### src/rtl/ahb_region_dphase.sv
// AHB-Lite data-phase region steering. Registers the decoder select on
// each accepted address phase, muxes the selected slave's response back to
// the master, and generates the two-cycle ERROR response for unmapped
// accesses and for slaves that stall past the timeout.
module ahb_region_dphase #(
  parameter int XLEN           = 64,
  parameter int NREGIONS       = 12,
  parameter int TIMEOUT_CYCLES = 256
) (
  input  logic                               HCLK,
  input  logic                               HRESETn,
  input  logic [NREGIONS-1:0]                SelRegions,
  input  logic [1:0]                         HTRANS,
  input  logic [NREGIONS-2:0]                HREADYRegions,
  input  logic [NREGIONS-2:0]                HRESPRegions,
  input  logic [NREGIONS-1:1][XLEN-1:0]      HRDATARegions,
  output logic [NREGIONS-1:0]                HSELRegionsD,
  output logic                               HREADY,
  output logic                               HRESP,
  output logic [XLEN-1:0]                    HRDATA,
  output logic                               TimeoutErr
);

  localparam int CW = (TIMEOUT_CYCLES > 2) ? $clog2(TIMEOUT_CYCLES) : 1;
  // Counter value seen on the last tolerated stall edge; that edge moves to ERR1.
  localparam logic [CW-1:0] STALL_LAST = CW'(TIMEOUT_CYCLES - 2);

  typedef enum logic [1:0] {
    IDLE = 2'd0,
    DATA = 2'd1,
    ERR1 = 2'd2,
    ERR2 = 2'd3
  } state_t;

  state_t              state, state_next;
  logic [NREGIONS-1:0] sel_next;
  logic [CW-1:0]       stall_cnt, stall_next;
  logic                timeout_next;
  logic                take_addr;

  logic                s_ready;
  logic                s_resp;
  logic [XLEN-1:0]     s_data;

  // Only HTRANS[1] distinguishes NONSEQ/SEQ from IDLE/BUSY.
  logic                htrans_unused;
  assign htrans_unused = HTRANS[0];

  // Steer the lowest-numbered selected slave (bit 0 is never a slave).
  always_comb begin
    // NOTE: every always_comb output gets a default first so no path can infer a latch.
    s_ready = 1'b1;
    s_resp  = 1'b0;
    s_data  = '0;
    for (int i = NREGIONS - 1; i >= 1; i--) begin
      if (HSELRegionsD[i]) begin
        s_ready = HREADYRegions[i-1];
        s_resp  = HRESPRegions[i-1];
        s_data  = HRDATARegions[i];
      end
    end
  end

  // Next-state, bus outputs and address-phase capture.
  always_comb begin
    state_next   = state;
    sel_next     = HSELRegionsD;
    stall_next   = '0;
    timeout_next = 1'b0;
    take_addr    = 1'b0;
    HREADY       = 1'b1;
    HRESP        = 1'b0;
    HRDATA       = '0;

    unique case (state)
      IDLE: take_addr = 1'b1;
      DATA: begin
        HREADY = s_ready;
        HRESP  = s_resp;
        HRDATA = s_data;
        if (s_ready) begin
          take_addr = 1'b1;
        end else if (stall_cnt == STALL_LAST) begin
          state_next   = ERR1;
          timeout_next = 1'b1;
        end else if (stall_cnt != '1) begin
          stall_next = stall_cnt + 1'b1;
        end else begin
          stall_next = stall_cnt;
        end
      end
      ERR1: begin
        HREADY     = 1'b0;
        HRESP      = 1'b1;
        state_next = ERR2;
      end
      ERR2: begin
        HRESP     = 1'b1;
        take_addr = 1'b1;
      end
      default: state_next = IDLE;
    endcase

    // Accept rule: every HREADY=1 cycle either captures a new address phase or idles.
    if (take_addr) begin
      if (HTRANS[1]) begin
        sel_next   = SelRegions;
        state_next = SelRegions[0] ? ERR1 : DATA;
      end else begin
        sel_next   = '0;
        state_next = IDLE;
      end
    end
  end

  // State, select, stall counter and timeout pulse registers.
  always_ff @(posedge HCLK or negedge HRESETn) begin
    if (!HRESETn) begin
      state        <= IDLE;
      HSELRegionsD <= '0;
      stall_cnt    <= '0;
      TimeoutErr   <= 1'b0;
    end else begin
      // NOTE: sequential state uses non-blocking assignments so all registers update together.
      state        <= state_next;
      HSELRegionsD <= sel_next;
      stall_cnt    <= stall_next;
      TimeoutErr   <= timeout_next;
    end
  end

endmodule
### config.mk
export PLATFORM = asap7
export DESIGN_NAME = ahb_region_dphase
export DESIGN_NICKNAME = d
export VERILOG_FILES = /design/src/rtl/ahb_region_dphase.sv
export SDC_FILE = /design/constraint.sdc
export NUM_CORES = 1
export LEC_CHECK = 0
export ABC_AREA = 1
export BUFFER_PORTS_ARGS = -buffer_cell BUFx2_ASAP7_75t_R
export CORE_AREA = 1.2 1.2 26.7 26.9
export CORNER = WC
export DETAILED_ROUTE_END_ITERATION = 12
export DIE_AREA = 0 0 27.9 28.1
export PLACE_DENSITY_LB_ADDON = 0.12
export SETUP_SLACK_MARGIN = 2.0
export SLEW_MARGIN = 20
export SYNTH_ARGS = -nofsm -noshare
export SYNTH_HDL_FRONTEND = slang
export SYNTH_SLANG_ARGS = --single-unit
### constraint.sdc
# times in ps, capacitances in fF
create_clock -name HCLK -period 430 [get_ports HCLK]
set_input_delay 21.5 -clock HCLK [delete_from_list [all_inputs] [get_ports HCLK]]
set_output_delay 21.5 -clock HCLK [all_outputs]
set_load 1 [all_outputs]
======== Word-level counts from Yosys, hierarchy flattened ========
Index checks and enable logic that the tools add are counted.
word-level totals
  input bits .............................. 742
  register bits after elaboration ......... 23
  output and inout bits ................... 79
operators by class
  reductions and logical operators ........ 5
  add/sub/neg operators ................... 1
  equal/unequal tests ..................... 8
  multiplexer cells ....................... 52
operators with widths
  operator               count
  $mux W64               12
  $mux W8                4
  $mux W1                26
  $mux W12               1
  $mux W2                5
  $add A8 B1 Y8 const B  1
  $eq A8 B8 Y1 const B   1
  $ne A8 B8 Y1 const B   1
  $ne A3 B3 Y1 const B   2
  $pmux W1 S2            3
  $eq A2 B2 Y1 const B   2
  $ne A4 B4 Y1 const B   1
  $pmux W2 S2            1
  $reduce_or A2 Y1       2
  $reduce_and A3 Y1      1
  $reduce_bool A3 Y1     1
  $eq A2 B1 Y1 const B   1
  $logic_not A2 Y1       1

======== Depth between registers and ports, before layout ========
Gate-level depths: netlist (run 1).
  depth in word-level cells ............... 15
  depth in mapped cells ................... 11

======== Worst setup path after synthesis (run 1) ========
No wires, ideal clock.
  path type ............................... register to register
  start point ............................. register HSELRegionsD[10]
  end point ............................... register state[0]
  stages on the path, launching flop included .. 11
  setup time .............................. 36.5 ps
  data required time ...................... 393.5 ps
  period minus slack after synthesis ...... 444.1 ps
  setup slack ............................. -14.1 ps
  data arrival time ....................... 407.5 ps
  buffers on the path ..................... 1
  cell sequence ........................... DFFASRHQNx1 > INVx2 > NOR3x1 > OAI21x1 > AOI21x1 > OAI21x1 > AOI21x1 > OAI21x1 > BUFx6f > AOI21x1 > NAND2x1
on the way
  longest elaborated chain between the ends .. 14
  elaborated cells between the ends (all ways) .. 17
  classes of those cells .................. eq/ne (2); mux (13); reduce/logical (2)
RTL lines
  element                                                              line  text
  start, declared                                                      17    output logic [NREGIONS-1:0] HSELRegionsD,
  start signal, assigned                                               126   HSELRegionsD <= sel_next;
  $mux W1 (*) (10 in series)                                           56    if (HSELRegionsD[i]) begin
  $mux W1                                                              81    if (s_ready) begin
  $pmux W1 S2                                                          75    unique case (state)
  $ne A3 B3 Y1 (no source line) or $reduce_bool A3 Y1 (tied branches)  -
  $reduce_and A3 Y1 (no source line)                                   -
  end signal, assigned                                                 125   state <= state_next;
  end, declared                                                        35    state_t state, state_next;
Mark *: on every way between the ends. The rest lies on a longest branch, timed or not.
A chain may end at the register's enable or synchronous reset.

======== Worst setup path after layout (run 1) ========
  start point ............................. register HSELRegionsD[9]
  end point ............................... output HRDATA[25]
on the way
  longest elaborated chain between the ends .. 10
RTL lines
  element                 line  text
  $mux W64 (9 in series)  56
  $mux W64                75
  end, declared           20    output logic [XLEN-1:0] HRDATA,
Every way passes these cells.

==> impl_metrics.json, run 1 <==
{
  "buffer_depth_of_the_longest_clock_path": 2,
  "layout_setup_ws_ps": -81.00,
  "die_h_um": 28.10,
  "worst-path-max-fanout": 29,
  "status": "finished, violations left",
  "min_period_over_period_pct": 118.8,
  "vdd_ir_drop_max_mv": 4.436,
  "first_global_vias": 16990,
  "initial_core_utilization_pct": 22.29,
  "stdcell_count": 2401,
  "hold_viol": 0,
  "drtIter0Drc": 267,
  "routed-wl-m3_mm": 3.345,
  "globalRoute.totalOverflow": 0,
  "cts.sinks": 23,
  "synthesis.instances": 1369,
  "totalNegativeSetupSlack_ps": -5424,
  "timing_worst_slew_pin_value_ps": 264.4,
  "syn_area_per_cell_um2": 0.1051,
  "critPathArrivalTime_ps": 490,
  "synth.distinct_cells": 25,
  "top_level_ports": 821,
  "grt_start_max_net_pins": 68,
  "report.final.slew_viol_count": 0,
  "total_leakage_power_nw": 2634,
  "post-place-cells": 2372,
  "top_reg_cell_synth": "DFFASRHQNx1_ASAP7_75t_R",
  "fin_crit_ps": 511.0,
  "path_clk_slew_ps": 28,
  "setup_repair_after_global_routing_missed_its_margin": "yes",
  "clockRootBuffer": "BUFx8_ASAP7_75t_R",
  "fin_hold_ws_ps": 1.992,
  "area_growth_pct": 49.96,
  "insertedDiodeCount": 0,
  "postRouteWirelength_mm": 8.650,
  "drtPass1Iterations": 4,
  "vias": 18180,
  "design.final.nets": 2908,
  "detail-route-antenna-nets": 0,
  "layout-drive-gt1-share_pct": 57.23,
  "flop2flop_setup_slack_ps": -55,
  "postSynth.asyncResetShare_pct": 100.0,
  "worst_clock_skew_on_the_final_layout_ps": 4.361,
  "routed-wl-m4_mm": 1.251,
  "yosys.area.top_type_share_pct": 22.38,
  "setup.worst_path.start_class": "flip-flop",
  "syn-cell-area_um2": 143.9,
  "setup-violations-final": 89,
  "ff_latch_count_synth": 23,
  "globalRouteTotalUtil_pct": 12.51,
  "placement.io_buffers": 819,
  "power.density_nw_per_um2": 11120,
  "post_dp_hpwl_mm": 7.175,
  "core_area_um2": 645.5,
  "failing_checks": "negative setup slack",
  "endpoint_kind": "output port",
  "clock_latency_ps": 67,
  "drc": 0,
  "achievable-frequency_ghz": 1.957,
  "crit_required_ps": 409,
  "routedLengthm2_mm": 3.021,
  "maxSlewHeadroom_pct": 17.37,
  "wl_per_cell_um": 3.603,
  "cap_violations": 0,
  "final_core_utilization_pct": 33.42,
  "crit_type": "reg -> out",
  "leading_post_synthesis_cells_by_instance_count": "OAI21x1_ASAP7_75t_R, AOI21x1_ASAP7_75t_R, AO21x1_ASAP7_75t_R",
  "tritoncts": "built",
  "ctsHtreeMaxLevel": 1,
  "floorplan.die_area_um2": 784.0,
  "globalplace.congestion": 0.6267,
  "largest_cells_by_area_after_synthesis": "OAI21x1_ASAP7_75t_R, AOI21x1_ASAP7_75t_R, AO21x1_ASAP7_75t_R",
  "power_w": 0.002400,
  "post_synthesis_sequential_area_ratio_pct": 6.061,
  "synth_top_area_cell": "OAI21x1_ASAP7_75t_R",
  "avgViaCountPerCell": 7.570,
  "syn_warnings": 1,
  "row_count": 94,
  "most_frequent_cell_after_synthesis": "OAI21x1_ASAP7_75t_R",
  "die-width_um": 27.90,
  "worst_hold_path_type": "in -> async",
  "grt_pass1_wl_mm": 11.75,
  "numCtsBuffers": 3
}
[power breakdown]
part	switching [W]	internal, W
registers	0.0000132	0.0000573
clock network	0.0000169	0.0000262
logic	0.00123	0.00105
[layer usage]
| metal | GRT usage, % | vias to the layer above | part of all wire, % |
|---|---|---|---|
| M7 | 0 | - | 0 |
| M6 | 0 | 0 | 0 |
| M3 | 20.89 | 1572 | 39 |
| M4 | 7.003 | 520 | 14 |
| M5 | 8.486 | 6 | 12 |
| M1 | - | 6579 | - |
| M2 | 26.07 | 9499 | 35 |
[metrics by stage]
stage | instance area, um^2 | worst slack (ps)
detailed placement | 209.6 | -20.02
CTS | 215.1 | -75.80
global placement | 209.6 | -21.63
finish | 215.7 | -81.00
floorplan | 144.8 | -14.06
global route | 215.7 | -93.87
[worst max-delay path, cell delays in order (launching register included)]
cell and delay, ps:
DFFASRHQNx1_ASAP7_75t_R 100, BUFx6f_ASAP7_75t_R 44, BUFx12f_ASAP7_75t_R 33, OR2x2_ASAP7_75t_R 47
OA211x2_ASAP7_75t_R 57, OAI21x1_ASAP7_75t_R 31, AOI21x1_ASAP7_75t_R 21, OAI21x1_ASAP7_75t_R 25
AOI21x1_ASAP7_75t_R 16, BUFx3_ASAP7_75t_R 31
[cells by family (layout without fill, tap and decap cells)]
group	Yosys count	count (layout)	share of synthesized area (%)
AO/OA/AOI/OAI	952	952	71.71
flip-flops	23	23	6.061
buffers and inverters	199	973	9.456
XOR/XNOR	3	3	0.3344
AND/OR/NAND/NOR	191	191	12.40
other	1	23	0.03040
[sequential cells by signal (all words and copies together) (netlist names)]
signal / cells
TimeoutErr: 1
HSELRegionsD: 12
stall_cnt: 8
state: 2
[cells in the final DEF (no fill, tap or decap), drive strengths merged, types with 13 or more instances in the layout]
| cell type | count |
|---|---|
| OAI21 | 276 |
| NAND3 | 13 |
| NAND2 | 17 |
| INV | 40 |
| AND2 | 20 |
| OA211 | 64 |
| BUF | 933 |
| AOI21 | 267 |
| OR2 | 64 |
| AO21 | 203 |
| DFFASRHQN | 23 |
| AND3 | 65 |
| TIEHI | 23 |
| OA21 | 140 |
[final cells by class]
type	instances	area, um^2
inverters	39	2.245
clock buffers	4	0.7290
tie cells	23	1.006
well taps	236	6.882
fillers	3540	429.8
flip-flops and latches	23	8.719
multi-input cells	1146	121.6
repair inverters	1	0.07290
repair buffers	929	74.47
[timing repair]
action / CTS / global route
hold buffers: 2 / 0
pin swaps: 21 / 23
setup buffers: 14 / 3
cloned: 5 / 2
hold endpoints to repair: 24 / 0
setup endpoints to repair: 88 / 89
gates resized for setup: 98 / 10
[path summary, 6_finish.rpt]
path | from | end | cells after the start
max | HSELRegionsD[9] | HRDATA[25] | 9
min | HRESETn | stall_cnt[1] | 2
max reg2reg | HSELRegionsD[10] | HSELRegionsD[1] | 13
min reg2reg | HSELRegionsD[0] | HSELRegionsD[0] | 3
max in group asynchronous | HRESETn | HSELRegionsD[11] | 2
min in group HCLK | SelRegions[1] | HSELRegionsD[1] | 4
No activity file was read; power rests on OpenSTA's default activity.
==> run 2, diff against run 1 <==
--- a/config.mk
+++ b/config.mk
@@ -5,12 +5,11 @@
 export SDC_FILE = /design/constraint.sdc
 export NUM_CORES = 1
 export LEC_CHECK = 0
-export ABC_AREA = 1
 export BUFFER_PORTS_ARGS = -buffer_cell BUFx2_ASAP7_75t_R
-export CORE_AREA = 1.2 1.2 26.7 26.9
+export CORE_AREA = 2 2 26.1 26.3
 export CORNER = WC
 export DETAILED_ROUTE_END_ITERATION = 12
-export DIE_AREA = 0 0 27.9 28.1
+export DIE_AREA = 0 0 28.1 28.3
 export PLACE_DENSITY_LB_ADDON = 0.12
 export SETUP_SLACK_MARGIN = 2.0
 export SLEW_MARGIN = 20
==> impl_metrics.json, run 2 <==
{
  "achievable-frequency_ghz": 1.880,
  "layout-drive-gt1-share_pct": 72.43,
  "path_clk_slew_ps": 25,
  "post_synthesis_sequential_area_ratio_pct": 7.215,
  "initial_core_utilization_pct": 20.93,
  "flop2flop_setup_slack_ps": -48,
  "routed-wl-m4_mm": 1.483,
  "grt_pass1_wl_mm": 11.80,
  "setup_repair_after_global_routing_missed_its_margin": "yes",
  "r2r_start": "HSELRegionsD[6]",
  "postSynth.asyncResetShare_pct": 100.0,
  "tritoncts": "built",
  "ctsHtreeMaxLevel": 1,
  "insertedDiodeCount": 0,
  "yosys.area.top_type_share_pct": 25.19,
  "layout.filler_cells": 3069,
  "floorplan.die_area_um2": 795.2,
  "status": "finished, violations left",
  "critPathArrivalTime_ps": 510,
  "clock_latency_ps": 65,
  "report.final.slew_viol_count": 0,
  "setup.worst_path.start_class": "flip-flop",
  "design.final.nets": 2564,
  "area_growth_pct": 52.84,
  "layout_setup_ws_ps": -102.0,
  "power_w": 0.002052,
  "multi_input_area_um2": 91.37,
  "mostFrequentLayoutCell": "BUFx2_ASAP7_75t_R",
  "failing_checks": "negative setup slack",
  "synth.distinct_cells": 30,
  "final_design_area_no_fill_um2": 184.7,
  "syn_area_per_cell_um2": 0.1136,
  "top_reg_cell_synth": "DFFASRHQNx1_ASAP7_75t_R",
  "leading_post_synthesis_cells_by_instance_count": "OA211x2_ASAP7_75t_R, AO21x1_ASAP7_75t_R, BUFx2_ASAP7_75t_R",
  "cpPeakStageDelay_ps": 107,
  "synthesis.instances": 1064,
  "fin_crit_ps": 532.0,
  "row_count": 89,
  "power.density_nw_per_um2": 11110,
  "first_global_vias": 15160,
  "routedLengthm2_mm": 2.873,
  "crit_required_ps": 409,
  "total_leakage_power_nw": 2275,
  "buffer_depth_of_the_longest_clock_path": 2,
  "postRouteWirelength_mm": 9.084,
  "timing_worst_slew_pin_value_ps": 175.5,
  "numCtsBuffers": 3,
  "top_level_ports": 821,
  "worst_hold_path_type": "in -> async",
  "drtIter0Drc": 644,
  "mostFrequentLayoutCells": "BUFx2_ASAP7_75t_R, OA211x2_ASAP7_75t_R, AO21x1_ASAP7_75t_R, AO221x1_ASAP7_75t_R, OR3x1_ASAP7_75t_R",
  "die_h_um": 28.30,
  "globalRouteTotalUtil_pct": 12.65,
  "cts.sinks": 23,
  "post-place-cells": 1971,
  "cap_violations": 0,
  "top_flop_regs": "HSELRegionsD x12, stall_cnt x8, state x2",
  "synth_top_area_cell": "OA211x2_ASAP7_75t_R",
  "setup-violations-final": 79,
  "vias": 17010,
  "clockRootBuffer": "BUFx8_ASAP7_75t_R",
  "worst_clock_skew_on_the_final_layout_ps": 2.979,
  "core_area_um2": 577.4,
  "endpoint_kind": "output port",
  "syn_warnings": 1,
  "globalRoute.totalOverflow": 0,
  "min_period_over_period_pct": 123.7,
  "post-place-ws_ps": -37.53,
  "register_area_um2": 8.719,
  "drc": 0,
  "wl_per_cell_um": 4.544,
  "die-width_um": 28.10,
  "vdd_ir_drop_max_mv": 2.960,
  "cell_with_the_most_instances_on_the_worst_path": "OA211x2_ASAP7_75t_R",
  "most_frequent_cell_after_synthesis": "OA211x2_ASAP7_75t_R",
  "detailed_place.area_um2": 177.3,
  "rr_endpoint": "HSELRegionsD[2]",
  "stdcell_count": 1999,
  "critical_path.cell_chain": "INVx2 -> NAND2x1 -> BUFx10 -> OA22x2 -> OA211x2 -> OA211x2 -> BUFx2",
  "rr_worst_depth": 10,
  "crit_type": "reg -> out",
  "final_core_utilization_pct": 31.98,
  "avgViaCountPerCell": 8.510,
  "post_dp_hpwl_mm": 7.367,
  "hold_viol": 0,
  "syn-cell-area_um2": 120.8,
  "critPathSlowestCell": "DFFASRHQNx1_ASAP7_75t_R",
  "max_flop_register": "HSELRegionsD",
  "globalplace.congestion": 0.6315,
  "detail-route-antenna-nets": 0,
  "largest_cells_by_area_after_synthesis": "OA211x2_ASAP7_75t_R, AO221x1_ASAP7_75t_R, AO21x1_ASAP7_75t_R",
  "grt_start_max_net_pins": 38,
  "drtPass1Iterations": 5,
  "largest_reg_flops": 12,
  "worst-path-max-fanout": 35,
  "routed-wl-m3_mm": 3.381,
  "maxSlewHeadroom_pct": 45.15,
  "placement.io_buffers": 819,
  "ff_latch_count_synth": 23
}
[run 2: repair_timing]
action	in CTS	in global routing
endpoints found under the hold margin	23	0
pin swaps	7	13
setup endpoints to repair	82	89
gates resized for setup	84	55
hold buffers	1	0
setup buffers	12	5
gates cloned	5	3
[run 2: kinds of logic (layout without fill, tap and decap cells)]
| kind of cell | count (synthesis) | count (layout) | synth area share [%] |
|---|---|---|---|
| AND/OR/NAND/NOR | 131 | 131 | 9.580 |
| other | 1 | 23 | 0.03620 |
| AO/OA/AOI/OAI | 673 | 673 | 65.21 |
| buffers and inverters | 234 | 969 | 17.69 |
| XOR/XNOR | 2 | 2 | 0.2654 |
| flip-flops | 23 | 23 | 7.215 |
[run 2: layout make-up]
class / instances / area share, %
repair inverters: 1 / 0.03158
multi-input cells: 806 / 49.47
inverters: 23 / 0.7105
tie cells: 23 / 0.5447
repair buffers: 941 / 41.31
well taps: 178 / 2.810
flip-flops and latches: 23 / 4.721
clock buffers: 4 / 0.3947
[run 2: worst max-delay path by stage]
stage / start / endpoint / slack, ps / cells after the start
after floorplan: HSELRegionsD[10] / HRDATA[62] / -33 / 8
after global placement: HSELRegionsD[8] / HRDATA[63] / -40 / 6
after detailed placement: HSELRegionsD[8] / HRDATA[63] / -38 / 6
after CTS: HSELRegionsD[11] / HRDATA[63] / -96 / 8
after global routing: HSELRegionsD[11] / HRDATA[14] / -113 / 8
final: HSELRegionsD[7] / HRDATA[37] / -102 / 7
[run 2: layer usage]
metal / global-route usage (%) / share of wire (%) / vias up
M4: 8.484 / 16 / 614
M2: 24.08 / 32 / 8724
M7: 0 / 0 / -
M1: - / - / 5809
M6: 0 / 0.044 / 0
M3: 20.52 / 37 / 1855
M5: 10.39 / 15 / 10
[run 2: report_power, final]
part	switching, W	internal [W]	total (W)	leakage, nW
Clock	0.0000166	0.0000262	0.0000429	14.1
Sequential	0.0000109	0.0000586	0.0000696	47.0
Combinational	0.000830	0.00111	0.00194	2210
Total	0.000857	0.00119	0.00205	2280
[run 2: through the flow]
stage	hold slack, ps	setup TNS (ps)
finish	3.589	-6393
global route	6.964	-7365
CTS	8.084	-6517
detailed placement	60.43	-1914
global placement	60.52	-1993
floorplan	-6.748	-1923
[run 2: worst max-delay path: cells and delay by family, from the launching register on]
family | cells | cell delay [ps]
AO/OA/AOI/OAI | 3 | 179
flip-flops | 1 | 107
buffers and inverters | 3 | 104
AND/OR/NAND/NOR | 1 | 24
==> run 3, diff against run 2 <==
--- a/config.mk
+++ b/config.mk
@@ -5,6 +5,7 @@
 export SDC_FILE = /design/constraint.sdc
 export NUM_CORES = 1
 export LEC_CHECK = 0
+export ABC_AREA = 1
 export BUFFER_PORTS_ARGS = -buffer_cell BUFx2_ASAP7_75t_R
 export CORE_AREA = 2 2 26.1 26.3
 export CORNER = WC
==> impl_metrics.json, run 3 (same netlist as run 1, synthesis figures left out) <==
{
  "mostFrequentLayoutCells": "BUFx2_ASAP7_75t_R, OAI21x1_ASAP7_75t_R, AOI21x1_ASAP7_75t_R, AO21x1_ASAP7_75t_R, OA21x2_ASAP7_75t_R",
  "insertedDiodeCount": 0,
  "critPathArrivalTime_ps": 491,
  "detail-route-antenna-nets": 0,
  "design.final.nets": 2921,
  "ctsHtreeMaxLevel": 1,
  "globalRoute.totalOverflow": 0,
  "crit_type": "reg -> out",
  "top_level_ports": 821,
  "avgViaCountPerCell": 7.840,
  "vias": 18470,
  "min_period_over_period_pct": 119.2,
  "floorplan.die_area_um2": 795.2,
  "numCtsBuffers": 3,
  "row_count": 89,
  "globalplace.congestion": 0.6295,
  "drtIter0Drc": 310,
  "first_global_vias": 16960,
  "final_core_utilization_pct": 37.56,
  "clockRootBuffer": "BUFx8_ASAP7_75t_R",
  "worst_hold_path_type": "in -> async",
  "cts.sinks": 23,
  "routed-wl-m4_mm": 1.460,
  "worst-path-max-fanout": 15,
  "layout-drive-gt1-share_pct": 57.53,
  "initial_core_utilization_pct": 24.91,
  "cap_violations": 0,
  "failing_checks": "negative setup slack",
  "crit_required_ps": 409,
  "drtPass1Iterations": 4,
  "routedLengthm2_mm": 3.133,
  "largest_reg_flops": 12,
  "hold_viol": 0,
  "placement.io_buffers": 819,
  "endpoint_kind": "output port",
  "detailed_place.area_um2": 208.5,
  "globalRouteTotalUtil_pct": 13.38,
  "final_design_area_no_fill_um2": 216.9,
  "setup-violations-final": 89,
  "multi_input_area_um2": 121.7,
  "tritoncts": "built",
  "totalNegativeSetupSlack_ps": -5244,
  "core_area_um2": 577.4,
  "routed-wl-m3_mm": 3.516,
  "setup_repair_after_global_routing_missed_its_margin": "yes",
  "wl_per_cell_um": 4.020,
  "path_clk_slew_ps": 27,
  "route.top_layer_used": "M7",
  "grt_start_max_net_pins": 68,
  "maxSlewHeadroom_pct": 32.68,
  "grt_pass1_wl_mm": 12.58,
  "postRouteWirelength_mm": 9.472,
  "fin_crit_ps": 512.7,
  "layout.filler_cells": 3188,
  "total_leakage_power_nw": 2724,
  "drc": 0,
  "layout_setup_ws_ps": -82.65,
  "clock_latency_ps": 65,
  "mostFrequentLayoutCell": "BUFx2_ASAP7_75t_R",
  "vdd_ir_drop_max_mv": 4.110,
  "worst_clock_skew_on_the_final_layout_ps": 3.268,
  "top_flop_regs": "HSELRegionsD x12, stall_cnt x8, state x2",
  "post_dp_hpwl_mm": 7.854,
  "power.density_nw_per_um2": 11310,
  "register_area_um2": 8.719,
  "area_growth_pct": 50.76,
  "report.final.slew_viol_count": 0,
  "status": "finished, violations left",
  "buffer_depth_of_the_longest_clock_path": 2,
  "achievable-frequency_ghz": 1.951,
  "die_h_um": 28.30,
  "post-place-ws_ps": -16.36,
  "max_flop_register": "HSELRegionsD",
  "setup.worst_path.start_class": "flip-flop",
  "die-width_um": 28.10,
  "timing_worst_slew_pin_value_ps": 215.4
}
run 3: cell types whose count changed in the layout (fill, tap and decap cells not counted), sizes merged, moves of 13 or more:
cell   before  now
AND3       14   65
OR3        71    0
OR2        13   64
NAND3       0   13
OAI21       6  276
AOI21       0  267
AO221     132    0
OA21        7  140
OA211     261   64
OA22       64    0
AND2        6   20
INV        24   39
run 3: layer usage:
metal	track usage [%]	vias up
M1	-	6604
M2	25.83	9651
M3	21.25	1622
M4	9.137	571
M5	10.99	16
M6	0.09934	6
M7	0	-
run 3: metrics by stage:
stage / hold WS (ps) / power, W / std cells
after floorplan: -6.748 / 0.001761 / 1391
after global placement: 59.78 / 0.002262 / 2319
after detailed placement: 60.61 / 0.002274 / 2319
after CTS: 9.037 / 0.002375 / 2330
after global routing: 11.38 / 0.002561 / 2356
final: 4.460 / 0.002452 / 2356
run 3: path summary, 6_finish.rpt:
kind                                        from         endpoint  slack, ps  cells after the start
worst max-delay path             HSELRegionsD[9]       HRDATA[13]        -83                     10
worst min-delay path                     HRESETn         state[1]          4                      2
worst max register to register  HSELRegionsD[10]         state[1]        -43                     12
worst min register to register   HSELRegionsD[0]  HSELRegionsD[0]        104                      3
max in group asynchronous                HRESETn  HSELRegionsD[7]        386                      2
min in group HCLK                  SelRegions[4]  HSELRegionsD[4]         18                      4
run 3: where the power goes:
part	internal [W]	switching (W)	leakage, nW	total, W
registers	0.0000573	0.0000168	46.8	0.0000741
logic	0.00108	0.00125	2660	0.00233
clock network	0.0000262	0.0000170	14.1	0.0000433
total	0.00116	0.00128	2720	0.00245
run 3: timing repair:
action / CTS / global route
pin swaps: 20 / 39
gates cloned: 1 / 5
endpoints found under the setup margin: 81 / 86
gates resized for setup: 84 / 39
hold buffers: 2 / 0
setup buffers: 4 / 20
hold endpoints to repair: 24 / 0
run 3: cell type report:
type	instances	area share [%]
clock buffers	4	0.3361
well taps	178	2.393
repair buffers	943	35.68
tie cells	23	0.4638
inverters	39	0.9747
flip-flops and latches	23	4.020
multi-input cells	1146	56.13
run 3: critical path, stage by stage (launching register included):
cell                     delay, ps
DFFASRHQNx1_ASAP7_75t_R         94
BUFx3_ASAP7_75t_R               44
BUFx12f_ASAP7_75t_R             34
BUFx12f_ASAP7_75t_R             32
OR2x2_ASAP7_75t_R               38
OA211x2_ASAP7_75t_R             58
OAI21x1_ASAP7_75t_R             21
AOI21x1_ASAP7_75t_R             22
OAI21x1_ASAP7_75t_R             23
AOI21x1_ASAP7_75t_R             19
BUFx3_ASAP7_75t_R               32
